## config.mk

```make
export PLATFORM = ihp-sg13g2
export DESIGN_NAME = pos_read_sequencer
export DESIGN_NICKNAME = d
export VERILOG_FILES = /design/src/rtl/md_pkg.sv /design/src/rtl/pos_read_sequencer.sv
export SDC_FILE = /design/constraint.sdc
export NUM_CORES = 1
export LEC_CHECK = 0
export ABC_AREA = 1
export BUFFER_PORTS_ARGS = -buffer_cell sg13g2_buf_2
export CORE_MARGIN = 30
export CORE_UTILIZATION = 47
export DETAILED_ROUTE_END_ITERATION = 7
export PLACE_DENSITY = 0.77
export SYNTH_ARGS = -nofsm -noshare
export SYNTH_HDL_FRONTEND = slang
export SYNTH_SLANG_ARGS = --single-unit
```

## constraint.sdc

```tcl
create_clock -name clk -period 2.23 [get_ports clk]
set_input_delay 0.1115 -clock clk [delete_from_list [all_inputs] [get_ports clk]]
set_output_delay 0.1115 -clock clk [all_outputs]
set_load 0.1 [all_outputs]
```

## src/rtl/md_pkg.sv

```systemverilog
// -----------------------------------------------------------------------------
// md_pkg
// Shared types for the MD position-read path.
//   particle_id_t  : particle index / particle count width
//   NUM_FILTER     : number of downstream filters fed by the read path
//   seq_state_t    : pos_read_sequencer FSM encoding, exported so monitors
//                    can decode the state register
// -----------------------------------------------------------------------------
package md_pkg;

  localparam int PARTICLE_ID_W = 8;
  localparam int NUM_FILTER    = 8;

  typedef logic [PARTICLE_ID_W-1:0] particle_id_t;

  localparam particle_id_t PID_ZERO = {PARTICLE_ID_W{1'b0}};
  localparam particle_id_t PID_ONE  = {{(PARTICLE_ID_W-1){1'b0}}, 1'b1};

  // Legacy-compatible raw encodings; the enum below reuses them.
  localparam logic [2:0] ST_IDLE      = 3'd0;
  localparam logic [2:0] ST_READ_NUM  = 3'd1;
  localparam logic [2:0] ST_WAIT_CNT  = 3'd2;
  localparam logic [2:0] ST_BCAST     = 3'd3;
  localparam logic [2:0] ST_NEXT_REF  = 3'd4;
  localparam logic [2:0] ST_PHASE_END = 3'd5;
  localparam logic [2:0] ST_FINISH    = 3'd6;

  typedef enum logic [2:0] {
    S_IDLE      = ST_IDLE,
    S_READ_NUM  = ST_READ_NUM,
    S_WAIT_CNT  = ST_WAIT_CNT,
    S_BCAST     = ST_BCAST,
    S_NEXT_REF  = ST_NEXT_REF,
    S_PHASE_END = ST_PHASE_END,
    S_FINISH    = ST_FINISH
  } seq_state_t;

  // True once the incremented reference index has walked past the last
  // home-cell particle. ref_next carries one extra bit so a full cell
  // cannot wrap the comparison.
  function automatic logic ref_exhausted(input logic [PARTICLE_ID_W:0] ref_next,
                                         input particle_id_t             home_cnt);
    return (ref_next > {1'b0, home_cnt});
  endfunction

endpackage

```

## src/rtl/pos_read_sequencer.sv

```systemverilog
// -----------------------------------------------------------------------------
// pos_read_sequencer
// Walks one cell pass of the position memory: reads the cell header, waits for
// the home particle count, then for every half-shell phase broadcasts each
// home (reference) particle against neighbour indices 1..nb_max_count.
//
// Parameters
//   COUNT_WAIT   idle cycles after the header read before home_count is valid
//   NUM_PHASES   half-shell phases per cell pass
// Ports
//   clk, rst                 clock, asynchronous active-high reset
//   start                    one-cycle pulse, accepted only while idle
//   pause_req                downstream filter buffers almost full
//   home_count               home-cell particle count from the preprocessor
//   nb_max_count             largest neighbour-cell count for current phase
//   phase                    current half-shell phase
//   reading_particle_num     cell-header read strobe
//   pause_reading            pause_req delayed one cycle; freezes the walk
//   ref_id, particle_id      reference / neighbour particle indices
//   rd_en                    position memory read enable
//   busy, done               activity flag and one-cycle end-of-pass pulse
// All outputs come straight from flops.
// -----------------------------------------------------------------------------
module pos_read_sequencer
  import md_pkg::*;
#(
  parameter int unsigned COUNT_WAIT = 2,
  parameter int unsigned NUM_PHASES = 2
) (
  input  logic         clk,
  input  logic         rst,
  input  logic         start,
  input  logic         pause_req,
  input  particle_id_t home_count,
  input  particle_id_t nb_max_count,
  output logic         phase,
  output logic         reading_particle_num,
  output logic         pause_reading,
  output particle_id_t ref_id,
  output particle_id_t particle_id,
  output logic         rd_en,
  output logic         busy,
  output logic         done
);

  localparam int WCNT_W = (COUNT_WAIT < 2) ? 1 : $clog2(COUNT_WAIT + 1);

  seq_state_t          state_q, state_d;
  logic                phase_q, phase_d;
  particle_id_t        ref_q, ref_d;
  particle_id_t        pid_q, pid_d;
  particle_id_t        home_q, home_d;
  logic [WCNT_W-1:0]   wcnt_q, wcnt_d;
  logic                pause_q;
  logic                rnum_q;
  logic                rd_en_q;
  logic                busy_q;
  logic                done_q;

  logic                hold_s;
  logic                wait_last_s;
  logic                phase_last_s;
  logic [PARTICLE_ID_W:0] ref_inc_s;
  seq_state_t          after_ref_s;

  // IDLE and FINISH never stall so a pass can always be launched and closed.
  assign hold_s       = pause_q && (state_q != S_IDLE) && (state_q != S_FINISH);
  assign wait_last_s  = ((32'(wcnt_q) + 32'd1) >= COUNT_WAIT);
  assign phase_last_s = (NUM_PHASES <= 32'd1) || (32'(phase_q) >= (NUM_PHASES - 32'd1));
  assign ref_inc_s    = {1'b0, ref_q} + {{PARTICLE_ID_W{1'b0}}, 1'b1};
  // An empty neighbour set skips the broadcast state entirely.
  assign after_ref_s  = (nb_max_count == PID_ZERO) ? S_NEXT_REF : S_BCAST;

  // Next-state and counter update logic.
  always_comb begin
    state_d = state_q;
    phase_d = phase_q;
    ref_d   = ref_q;
    pid_d   = pid_q;
    home_d  = home_q;
    wcnt_d  = wcnt_q;

    if (hold_s) begin
      state_d = state_q;
    end else begin
      case (state_q)
        S_IDLE: begin
          if (start) begin
            state_d = S_READ_NUM;
            phase_d = 1'b0;
            ref_d   = PID_ZERO;
            pid_d   = PID_ZERO;
          end else begin
            state_d = S_IDLE;
          end
        end

        S_READ_NUM: begin
          state_d = S_WAIT_CNT;
          wcnt_d  = {WCNT_W{1'b0}};
        end

        S_WAIT_CNT: begin
          if (wait_last_s) begin
            // The header count is only fetched in phase 0; later phases
            // reuse the latched copy.
            if (!phase_q && (home_count == PID_ZERO)) begin
              home_d  = home_count;
              state_d = S_FINISH;
            end else begin
              if (!phase_q) begin
                home_d = home_count;
              end else begin
                home_d = home_q;
              end
              ref_d   = PID_ONE;
              pid_d   = PID_ONE;
              state_d = after_ref_s;
            end
          end else begin
            wcnt_d = wcnt_q + WCNT_W'(1);
          end
        end

        S_BCAST: begin
          // >= rather than == so a shrinking nb_max_count can never strand
          // the walk above the limit.
          if (pid_q >= nb_max_count) begin
            state_d = S_NEXT_REF;
          end else begin
            pid_d = pid_q + PID_ONE;
          end
        end

        S_NEXT_REF: begin
          pid_d = PID_ONE;
          if (ref_inc_s[PARTICLE_ID_W]) begin
            ref_d = ref_q;
          end else begin
            ref_d = ref_inc_s[PARTICLE_ID_W-1:0];
          end
          if (ref_exhausted(ref_inc_s, home_q)) begin
            state_d = S_PHASE_END;
          end else begin
            state_d = after_ref_s;
          end
        end

        S_PHASE_END: begin
          if (!phase_last_s) begin
            phase_d = ~phase_q;
            ref_d   = PID_ZERO;
            pid_d   = PID_ZERO;
            state_d = S_READ_NUM;
          end else begin
            state_d = S_FINISH;
          end
        end

        S_FINISH: begin
          state_d = S_IDLE;
          phase_d = 1'b0;
          ref_d   = PID_ZERO;
          pid_d   = PID_ZERO;
        end

        default: begin
          state_d = S_IDLE;
          phase_d = 1'b0;
          ref_d   = PID_ZERO;
          pid_d   = PID_ZERO;
        end
      endcase
    end
  end

  // State, counters and registered outputs. Strobes are derived from the
  // next state so they line up with the registered state; read strobes use
  // pause_req because it becomes pause_reading on this same edge.
  always_ff @(posedge clk or posedge rst) begin
    if (rst) begin
      state_q <= S_IDLE;
      phase_q <= 1'b0;
      ref_q   <= PID_ZERO;
      pid_q   <= PID_ZERO;
      home_q  <= PID_ZERO;
      wcnt_q  <= {WCNT_W{1'b0}};
      pause_q <= 1'b0;
      rnum_q  <= 1'b0;
      rd_en_q <= 1'b0;
      busy_q  <= 1'b0;
      done_q  <= 1'b0;
    end else begin
      state_q <= state_d;
      phase_q <= phase_d;
      ref_q   <= ref_d;
      pid_q   <= pid_d;
      home_q  <= home_d;
      wcnt_q  <= wcnt_d;
      pause_q <= pause_req;
      rnum_q  <= (state_d == S_READ_NUM) && !pause_req;
      rd_en_q <= ((state_d == S_READ_NUM) || (state_d == S_BCAST)) && !pause_req;
      busy_q  <= (state_d != S_IDLE);
      done_q  <= (state_d == S_FINISH);
    end
  end

  assign phase                = phase_q;
  assign reading_particle_num = rnum_q;
  assign pause_reading        = pause_q;
  assign ref_id               = ref_q;
  assign particle_id          = pid_q;
  assign rd_en                = rd_en_q;
  assign busy                 = busy_q;
  assign done                 = done_q;

endmodule

```

# After elaboration in Yosys (flattened, before gate mapping)
# Cells that the tools add are included.
op_classes:
  addsub: 4
  order_cmp: 4
  n_eq_ne: 17
  muxes: 24
  bitwise_logic: 5
  n_reduce_logical: 21
ops:
  columns: ["op", "n"]
  rows:
  - ["8-bit 2-to-1 mux", 8]
  - ["8-bit one-hot mux with 6 select lines", 1]
  - ["8-bit one-hot mux with 5 select lines", 1]
  - ["3-bit 2-to-1 mux", 7]
  - ["3-bit one-hot mux with 6 select lines", 1]
  - ["8-bit logical NOT", 2]
  - ["2-bit inequality test, second input constant", 7]
  - ["7-bit AND reduction", 2]
  - ["8-bit by 1-bit adder with 9-bit output, second input constant", 1]
  - ["3-bit by 2-bit == test with 1-bit output, second input constant", 3]
  - ["3-bit == test, second input constant", 3]
  - ["9-bit by 8-bit > comparator with 1-bit output", 1]
  - ["8-bit by 1-bit adder with 8-bit output, second input constant", 1]
  - ["8-bit >= comparator", 1]
  - ["4-bit AND reduction", 2]
  - ["3-bit by 1-bit == test with 1-bit output, second input constant", 2]
  - ["3-bit nonzero test", 2]
  - ["1-bit logical AND", 5]
  - ["1-bit inverter", 5]
  - ["2-bit one-hot mux with 2 select lines", 1]
  - ["4-bit OR reduction", 1]
  - ["2-bit by 1-bit adder with 3-bit output, second input constant", 1]
  - ["3-bit by 2-bit >= comparator with 1-bit output, second input constant", 1]
  - ["3-bit logical NOT", 1]
  - ["12 further kinds", 15]
word_totals:
  ff_bits: 35

# Logic depth before layout (Yosys ltp)
# Gate-level depths: netlist of the first run.
depth:
  ltp_word: 9
  ltp_mapped: 18
  depth_no_buf: 18

# Worst setup path before layout of the first run
# OpenSTA, ideal clock, no wires.
synth_path:
  kind: "reg2reg"
  start: "reg ref_q[0], in the netlist ref_id[0]"
  end: "reg busy_q, in the netlist busy"
  setup_time_ns: 0.120
  arrival_time_ns: 1.695
  required_ns: 2.110
  path_slack_ns: 0.415
  stages_incl_launch_ff: 15
  path_buffers: 0
  cell_sequence: "dfrbpq_1 -> nand3_1 -> nor2_2 -> nand3_1 -> nor2_2 -> nand2_2 -> nand2_2 -> a21oi_1 -> nand2_2 -> nand3_1 -> nand2_1 -> nand2_1 -> and2_1 -> nor2_1 -> nand2b_1"
synth_between:
  elab_chain_cells: 6
synth_lines:
  columns: ["item", "line", "source"]
  rows:
  - ["from (decl)", "pos_read_sequencer.sv:50", "particle_id_t ref_q, ref_d;"]
  - ["from (signal assigned)", "pos_read_sequencer.sv:196", "ref_q <= ref_d;"]
  - ["8-bit by 1-bit adder with 9-bit output", "pos_read_sequencer.sv:70", "assign ref_inc_s = {1'b0, ref_q} + {{PARTICLE_ID_W{1'b0}}, 1'b1};"]
  - ["9-bit by 8-bit > comparator with 1-bit output", "md_pkg.sv:43", "return (ref_next > {1'b0, home_cnt});"]
  - ["3-bit 2-to-1 mux", "pos_read_sequencer.sv:142", "if (ref_exhausted(ref_inc_s, home_q)) begin"]
  - ["3-bit one-hot mux with 6 select lines", "pos_read_sequencer.sv:86", "case (state_q)"]
  - ["3-bit 2-to-1 mux", "pos_read_sequencer.sv:83", "if (hold_s) begin"]
  - ["via state_d[0]", "pos_read_sequencer.sv:48", "seq_state_t state_q, state_d;"]
  - ["3-bit nonzero test", "pos_read_sequencer.sv:203", "busy_q <= (state_d != S_IDLE);"]
  - ["to (signal assigned)", "pos_read_sequencer.sv:203", null]
  - ["to (decl)", "pos_read_sequencer.sv:57", "logic busy_q;"]
# The timed path passes the listed nets, and every way through them passes these cells.
# A chain may end at the register's enable or synchronous reset.

# Worst setup path after layout of the first run
layout_path:
  start: "reg state_q[1]"
  end: "reg ref_q[3], in the netlist ref_id[3]"
layout_between:
  elab_chain_cells: 5
  word_cells_on_any_way: 20
  classes_between: "eq/ne (11); mux (1); bitwise (2); reduce/logical (6)"
layout_lines:
  columns: ["item", "line", "source"]
  rows:
  - ["from (decl)", "pos_read_sequencer.sv:48", null]
  - ["from (signal assigned)", "pos_read_sequencer.sv:194", "state_q <= state_d;"]
  - ["parallel branches: the longest is 5 deep, another holds 7-bit AND reduction", null, null]
# Parallel ways; which one is timed is not known.

==> results of run 1 <==
==> how the worst max path moves through the flow <==
| stage | to | slack (ns) | cells past startpoint |
|---|---|---|---|
| 6_report | ref_id[3] | 0.50 | 12 |
| 5_1_grt | ref_id[3] | 0.32 | 12 |
| 4_1_cts | ref_id[1] | 0.50 | 12 |
| 3_5_place_dp | ref_id[1] | 0.52 | 12 |
| 3_3_place_gp | done | 0.56 | 12 |
| 2_1_floorplan | busy | 0.41 | 14 |
==> metal layers <==
metal / part of all wire [%] / wire (um)
Metal5: 0.17 / 13
Metal4: 4.9 / 370
Metal3: 39 / 2960
Metal2: 56 / 4260
==> cell families after synthesis <==
kind of cell	Yosys count	synth area share, %
xor gates and xnor gates	5	1.95
and+or+nand+nor	145	32.5
AOI/OAI and AO/OA	38	9.69
DFF	35	46.1
muxes	6	2.92
buffers and inverters	41	6.87
==> flip-flops by register name (all words and copies together) (netlist names) <==
register,cells
particle_id,8
pause_reading,1
wcnt_q,2
phase,1
busy,1
done,1
home_q,8
rd_en,1
state_q,3
reading_particle_num,1
ref_id,8
==> cells in the mapped netlist, drive strengths merged (6+ instances only) <==
cell / n / area [um^2]
nand2b: 8 / 72.6
nand3: 14 / 127
mux2: 6 / 109
a21oi: 18 / 169
dfrbpq: 35 / 1710
nor2b: 7 / 67.1
a22oi: 6 / 65.1
nand2: 57 / 435
o21ai: 14 / 127
nor3: 14 / 134
inv: 38 / 210
nor2: 33 / 250
==> repair_timing <==
| item | in CTS | in global routing |
|---|---|---|
| endpoints found under the hold margin | 1 | 0 |
| resized for setup | 0 | 0 |
| hold buffers | 1 | 0 |
==> layout make-up <==
class	instances	area, um^2	area share [%]
Inverter	38	210	4.92
Sequential cell	35	1710	40.1
Clock inverter	5	27.2	0.637
Clock buffer	9	131	3.06
Timing Repair Buffer	49	439	10.3
Multi-Input combinational cell	194	1750	41.0
==> power breakdown <==
group          internal (mW)  switching, mW  total, mW
Combinational          0.211          0.511      0.722
Clock                  0.154          0.154      0.309
Sequential              1.07         0.0897       1.16
==> worst max-delay path: stages, from the launching register on <==
cell	delay, ns
dfrbpq_1	0.24
inv_2	0.06
nor3_2	0.14
o21ai_1	0.11
inv_1	0.08
nor2_1	0.05
nor4_1	0.19
and2_1	0.16
nand2_2	0.08
inv_2	0.09
a21oi_2	0.12
buf_1	0.16
o21ai_1	0.12
==> cells in the final DEF (no fill, tap or decap), types with 2 or more instances in the layout <==
master,netlist,layout
mux2_1,6,6
buf_4,1,9
buf_1,1,7
nand3_1,14,14
o21ai_1,14,14
a22oi_1,6,6
nor3_1,13,13
nand4_1,4,4
nor2_1,30,30
nand2_2,6,6
inv_2,2,2
and2_1,4,4
a21oi_1,17,17
nor2_2,3,3
xnor2_1,5,5
buf_2,0,41
nand2b_1,8,8
dfrbpq_1,35,35
inv_1,36,41
nor4_1,4,4
nand2_1,51,51
nor2b_1,6,6
==> flow_summary.ini, run 1 <==
[cts]
clockBufferDepth = 2
clkTransAtPathRegs_ns = 0.04
cts_inserted_buffers = 9
numClockSinks = 35
clk_latency_ns = 0.23
cts_tree = built
cts_root_buf = buf_4
h-tree-depth = 3
cts_setup_buffers = 0

[worst_setup_path]
cp-startpoint = state_q[1]
end_kind = register
reg2regPathDepth = 12
criticalPathCategory = register to register
cp_data_required_time_ns = 2.32
crit_fanout = 8
r2r_slack_ns = 0.50
rr_endpoint = ref_id[3]
critPathLaunchType = register
arrival_ns = 1.83
reg2reg_from = state_q[1]

[die]
tap_cells = 0
start_util_pct = 48.5
core_um2 = 7680
ioPinCount = 42
row_count = 23
die-height_um = 149
die_w_um = 149
dieArea_um2 = 22200

[global_routing]
antenna_found_initial = 0
grt.busiest_layer = Metal2
grtUsagemetal3_pct = 6.59
grt_max_degree = 9
grt_util_metal2_pct = 13.6
grt_pass1_vias = 1823
grtUsagemetal4_pct = 0
grt_overflow = 0
grt_usage_pct = 4.84
grt_pass1_wl_um = 11700

[final_layout]
fin_cells = 330
area_growth_pct = 14.8
nFillCells = 447
fin_area_um2 = 4270
drive_above_1_share_pct = 19.4
final_core_util_pct = 55.7
layout.nets = 347
n_antenna_cell = 0

[yosys]
yosysUniqueCellTypes = 25
yosys_warnings = 1
syn_area_per_cell_um2 = 13.8
syn_nets = 290
ys_seq_elements = 35
syn-instance-count = 270
yosysSeqAreaShare_pct = 46.1
synthFlopType = dfrbpq_1
syn_area_um2 = 3720

[hold_path]
min_path_cells = 3
whs_endpoint = home_q[4]
worstHoldStart = home_count[4]
hold_class = input port to register

[placement]
dp.final_hpwl_um = 6180
dpl_cell_area_um2 = 4100
dp_slack_ns = 0.518
place.gp.congestion = 0.501
dp_cells = 315
io_buffer_count = 41

[sta]
drv_fanout = 0
tightest_slew_ns = 0.317
finalSetupViolCount = 0
slew_viol_final = 0
final_hold_viol_count = 0
finalCriticalPeriod_ns = 1.73
fmax_mhz = 577
slew_headroom_pct = 87.3
finalClockSkew_ns = 0.00449
setup_slack_ns = 0.497
fin_tns_setup_ns = 0
post-route-period-util_pct = 77.7
holdWs_ns = 0.0740
grt_setup_unrepaired = false

[detailed_routing]
wire_per_inst_um = 23.1
drt-initial-drc-count = 131
drt.antenna.violating_nets = 0
drc = 0
drtPass1Iterations = 4
wl_um = 7610
vias = 1952
viasPerCell = 5.92

[run_status]
status = finished clean

[pwr]
vdd_drop_max_v = 0.00646
p_leak_nw = 230
power_density_nw_per_um2 = 512
p_total_mw = 2.19

[flow_run]
maxCapViolCount = 0
(Power assumes the default switching activity.)
==> run 2: changes to the inputs <==
clock period = 1.6 ns   (was 2.23 ns; I/O delays follow)
==> flow_summary.ini, run 2 (synthesis gave the netlist of run 1 again) <==
[run_status]
status = finished with violations
violations = negative setup slack

[die]
ioPinCount = 42
row_count = 23
start_util_pct = 48.5
dieArea_um2 = 22200
core_um2 = 7680
die-height_um = 149
tap_cells = 0
die_w_um = 149

[cts]
h-tree-depth = 3
cts_tree = built
numClockSinks = 35
cts_inserted_buffers = 9
clk_latency_ns = 0.23
clkTransAtPathRegs_ns = 0.04
clockBufferDepth = 2
cts_root_buf = buf_4

[worst_setup_path]
criticalPathCategory = register to register
arrival_ns = 1.70
cp_data_required_time_ns = 1.70
crit_fanout = 5
end_kind = register
critPathLaunchType = register

[sta]
tightest_slew_ns = 0.342
slew_headroom_pct = 86.4
slew_viol_final = 0
final_hold_viol_count = 0
drv_fanout = 0
setup_slack_ns = -0.00172
grt_setup_unrepaired = true
finalClockSkew_ns = 0.00600
post-route-period-util_pct = 100
holdWs_ns = 0.0381
finalCriticalPeriod_ns = 1.60
fmax_mhz = 624
finalSetupViolCount = 1

[global_routing]
antenna_found_initial = 0
grt_usage_pct = 4.69
grt_pass1_vias = 1900
grt_max_degree = 9
grt_overflow = 0
grt_pass1_wl_um = 11700

[pwr]
p_switching_mw = 1.09
p_int_mw = 2.07
seqPwrFrac_pct = 50.5
swShare_pct = 34.4
p_leak_nw = 217
power_density_nw_per_um2 = 691
p_comb_share_pct = 35.2
clockPowerShare_pct = 14.2
p_total_mw = 3.16
vdd_drop_max_v = 0.0208

[placement]
dp.final_hpwl_um = 6010
io_buffer_count = 41
place.gp.congestion = 0.493

[final_layout]
final_common_cell = buf_2
layout_common_cells = buf_2 (46), nand2_1 (42), inv_1 (40)
area_growth_pct = 23.0
layout.nets = 373
n_antenna_cell = 0
drive_above_1_share_pct = 26.0
nFillCells = 420

[detailed_routing]
drt-initial-drc-count = 83
drtPass1Iterations = 4
drt.antenna.violating_nets = 0
vias = 2014
drc = 0
wl_um = 7810
viasPerCell = 5.63
wire_per_inst_um = 21.8

[flow_run]
maxCapViolCount = 0

[hold_path]
hold_class = input port to register
[run 2: changes by cell type in the layout (fill, tap and decap cells not counted), moves of 4 or more]
cell	before	now
nor2_2	3	7
nand2_2	6	15
buf_1	7	29
dfrbpq_1	35	31
buf_2	41	46
nor2_1	30	26
nand2_1	51	42
dfrbpq_2	0	4
[run 2: path summary, 6_finish.rpt]
check,startpoint,endpoint,slack (ns),cells past startpoint
worst max-delay path,ref_id[1],rd_en,-0.002,15
worst min-delay path,home_count[4],home_q[4],0.04,3
worst max register to register,ref_id[1],rd_en,-0.002,15
worst min register to register,wcnt_q[1],wcnt_q[1],0.28,1
max in group asynchronous,rst,done,0.92,4
min in group asynchronous,rst,particle_id[2],0.21,2
[run 2: worst max-delay path, stage by stage, from the launching register on]
cell      delay, ns
dfrbpq_2       0.21
nand3_1        0.13
nor2_2         0.12
nand3_1        0.15
buf_2          0.13
nand2_2        0.03
nand2_2        0.07
inv_2          0.04
nor2b_1        0.03
a21oi_1        0.08
nand2_2        0.07
nand3_1        0.05
nand2_1        0.08
nand2_2        0.07
nand3_1        0.13
nor2_1         0.09
[run 2: cell type report]
class,instances,area (um^2),share of cell area [%]
inverter,38,212,4.64
sequential,35,1720,37.6
clock inverter,5,27.2,0.594
clock buffer,11,145,3.17
timing repair buffer,75,644,14.1
multi-input combinational,194,1830,39.9
[run 2: metrics by stage]
| step | setup TNS (ns) | setup WS, ns | instances | cell area [um^2] | util (%) |
|---|---|---|---|---|---|
| detailed placement | 0 | 0.00756 | 324 | 4180 | 54.4 |
| floorplan | -0.000141 | -0.000141 | 270 | 3730 | - |
| global placement | 0 | 0.0364 | 324 | 4180 | 54.4 |
| global route | -0.373 | -0.0894 | 358 | 4580 | 59.6 |
| finish | -0.00172 | -0.00172 | 358 | 4580 | 59.6 |
| CTS | 0 | 0.0126 | 342 | 4380 | 57.0 |
[run 2: metal layers]
| metal | wire length (um) | vias to the layer above | track usage (%) |
|---|---|---|---|
| Metal1 | - | 1078 | - |
| Metal2 | 4530 | 886 | 12.6 |
| Metal3 | 3010 | 50 | 6.79 |
| Metal4 | 265 | 0 | 0 |
| Metal5 | 0 | - | 0 |
[run 2: what timing repair did]
item                                    4_1_cts  5_1_grt
endpoints found under the setup margin        1       20
resized for setup                             0       22
hold buffers                                  1        0
pin swaps                                     1       13
hold endpoints to repair                      1        0
setup buffers                                 1       16
[run 2: power groups by stage]
stage	Combinational (mW)	Sequential (mW)	Clock, mW
final	1.11	1.60	0.451
after global routing	1.21	1.62	0.491
after CTS	1.04	1.60	0.461
after detailed placement	1.03	1.62	0
after global placement	1.02	1.61	0
after floorplan	0.501	1.90	0
==> run 3: changes to the inputs <==
CORE_UTILIZATION = 48   (was 47)
GPL_TIMING_DRIVEN = 0   (was unset)
PLACE_DENSITY = 0.78   (was 0.77)
==> flow_summary.ini, run 3 (synthesis gave the netlist of run 1 again) <==
[detailed_routing]
wl_metal3_um = 3050
viasPerCell = 5.68
drt.antenna.violating_nets = 0
wire_per_inst_um = 22.4
vias = 2040
metal2Wirelength_um = 4740
drt-initial-drc-count = 137
drc = 0
wl_um = 8030
route.metal4.wl_um = 233
drtPass1Iterations = 4

[global_routing]
grt_max_degree = 9
grt_pass1_vias = 1933
antenna_found_initial = 0
grt_overflow = 0
grt_pass1_wl_um = 12000
grt_usage_pct = 4.92

[final_layout]
layout_common_cells = nand2_1 (47), buf_2 (44), inv_1 (40)
n_antenna_cell = 0
fin_area_um2 = 4600
drive_above_1_share_pct = 25.3
final_common_cell = nand2_1
area_growth_pct = 23.5
layout.nets = 374
nFillCells = 421

[worst_setup_path]
arrival_ns = 1.64
critPathLaunchType = register
crit_fanout = 8
reg2reg_from = state_q[0]
cp-startpoint = state_q[0]
criticalPathCategory = register to register
end_kind = register
cp_data_required_time_ns = 1.70

[sta]
setup_slack_ns = 0.0600
final_hold_viol_count = 0
finalClockSkew_ns = 0.00691
slew_viol_final = 0
grt_setup_unrepaired = true
drv_fanout = 0
finalSetupViolCount = 0
finalCriticalPeriod_ns = 1.54
slew_headroom_pct = 88.0
fmax_mhz = 649
fin_tns_setup_ns = 0
tightest_slew_ns = 0.301
post-route-period-util_pct = 96.3

[cts]
clk_latency_ns = 0.23
numClockSinks = 35
h-tree-depth = 3
cts_root_buf = buf_4
cts_tree = built
cts_inserted_buffers = 9
clockBufferDepth = 2
clkTransAtPathRegs_ns = 0.04

[pwr]
p_comb_share_pct = 35.9
power_density_nw_per_um2 = 700
seqPwrFrac_pct = 50.2
vdd_drop_max_v = 0.00566
p_leak_nw = 209
swShare_pct = 34.7
p_switching_mw = 1.12
clockPowerShare_pct = 13.8
p_int_mw = 2.10

[placement]
dp_slack_ns = -0.215
place.gp.congestion = 0.518
dp.final_hpwl_um = 6050
io_buffer_count = 41
dpl_cell_area_um2 = 4160

[run_status]
status = finished clean

[die]
row_count = 23
tap_cells = 0
start_util_pct = 49.0
die_w_um = 148
ioPinCount = 42
dieArea_um2 = 21900
core_um2 = 7600
die-height_um = 148

[hold_path]
hold_class = input port to register
worstHoldStart = home_count[1]

[flow_run]
maxCapViolCount = 0
run 3: changes by cell type in the layout (fill, tap and decap cells not counted):
| cell | before | now |
|---|---|---|
| buf_2 | 46 | 44 |
| inv_2 | 3 | 2 |
| and2_1 | 3 | 2 |
| dfrbpq_2 | 4 | 6 |
| inv_4 | 0 | 1 |
| and2_2 | 1 | 2 |
| buf_1 | 29 | 30 |
| buf_8 | 0 | 1 |
| buf_4 | 10 | 11 |
| dfrbpq_1 | 31 | 29 |
| nand2_1 | 42 | 47 |
| nand2_2 | 15 | 10 |
run 3: power groups by stage:
stage	clock, mW	combinational [mW]	sequential (mW)
floorplan	0	0.501	1.90
global placement	0	1.01	1.63
detailed placement	0	1.03	1.63
CTS	0.461	1.07	1.62
global route	0.493	1.25	1.63
finish	0.446	1.16	1.62
run 3: what timing repair did:
item                                   in CTS  in global routing
setup endpoints to repair                   9                 12
hold buffers                                1                  0
gates resized for setup                     6                 14
setup buffers                               5                 18
pin swaps                                   4                 13
endpoints found under the hold margin       1                  0
run 3: per-stage QoR:
step / cells / util [%] / hold slack (ns) / power, mW
final: 359 / 60.5 / 0.0451 / 3.22
after global placement: 311 / 54.0 / 0.178 / 2.63
after CTS: 341 / 58.1 / 0.0336 / 3.16
after detailed placement: 319 / 54.8 / 0.178 / 2.66
after global routing: 359 / 60.5 / 0.0245 / 3.38
after floorplan: 270 / - / 0.112 / 2.40
run 3: cell type report:
| cell class | count | area, um^2 | share of cell area [%] |
|---|---|---|---|
| Buffer | 3 | 45.4 | 0.987 |
| Sequential cell | 35 | 1730 | 37.5 |
| Timing Repair Buffer | 73 | 626 | 13.6 |
| Clock buffer | 11 | 145 | 3.16 |
| Inverter | 38 | 216 | 4.70 |
| Multi-Input combinational cell | 194 | 1810 | 39.4 |
| Clock inverter | 5 | 27.2 | 0.592 |
run 3: layer usage:
metal	GRT usage, %	part of all wire (%)
Metal3	6.82	38
Metal2	13.6	59
Metal5	0	0
Metal4	0	2.9
run 3: path summary, 6_finish.rpt:
| check | end | slack (ns) | depth (start not counted) |
|---|---|---|---|
| setup / recovery | ref_id[6] | 0.06 | 10 |
| hold / removal | home_q[1] | 0.05 | 3 |
| setup reg to reg | ref_id[6] | 0.06 | 10 |
| hold reg to reg | wcnt_q[1] | 0.28 | 1 |
| max in group asynchronous | home_q[2] | 1.02 | 4 |
| min in group asynchronous | home_q[4] | 0.29 | 3 |
run 3: worst max-delay path, stage by stage (launching register included):
cell and delay [ns]:
dfrbpq_1 0.23, nor3_1 0.20, nor2_2 0.13, nor4_2 0.16, and2_2 0.15, nand2_2 0.08, inv_4 0.07, a21oi_2 0.08
buf_4 0.09, buf_2 0.11, o21ai_1 0.10
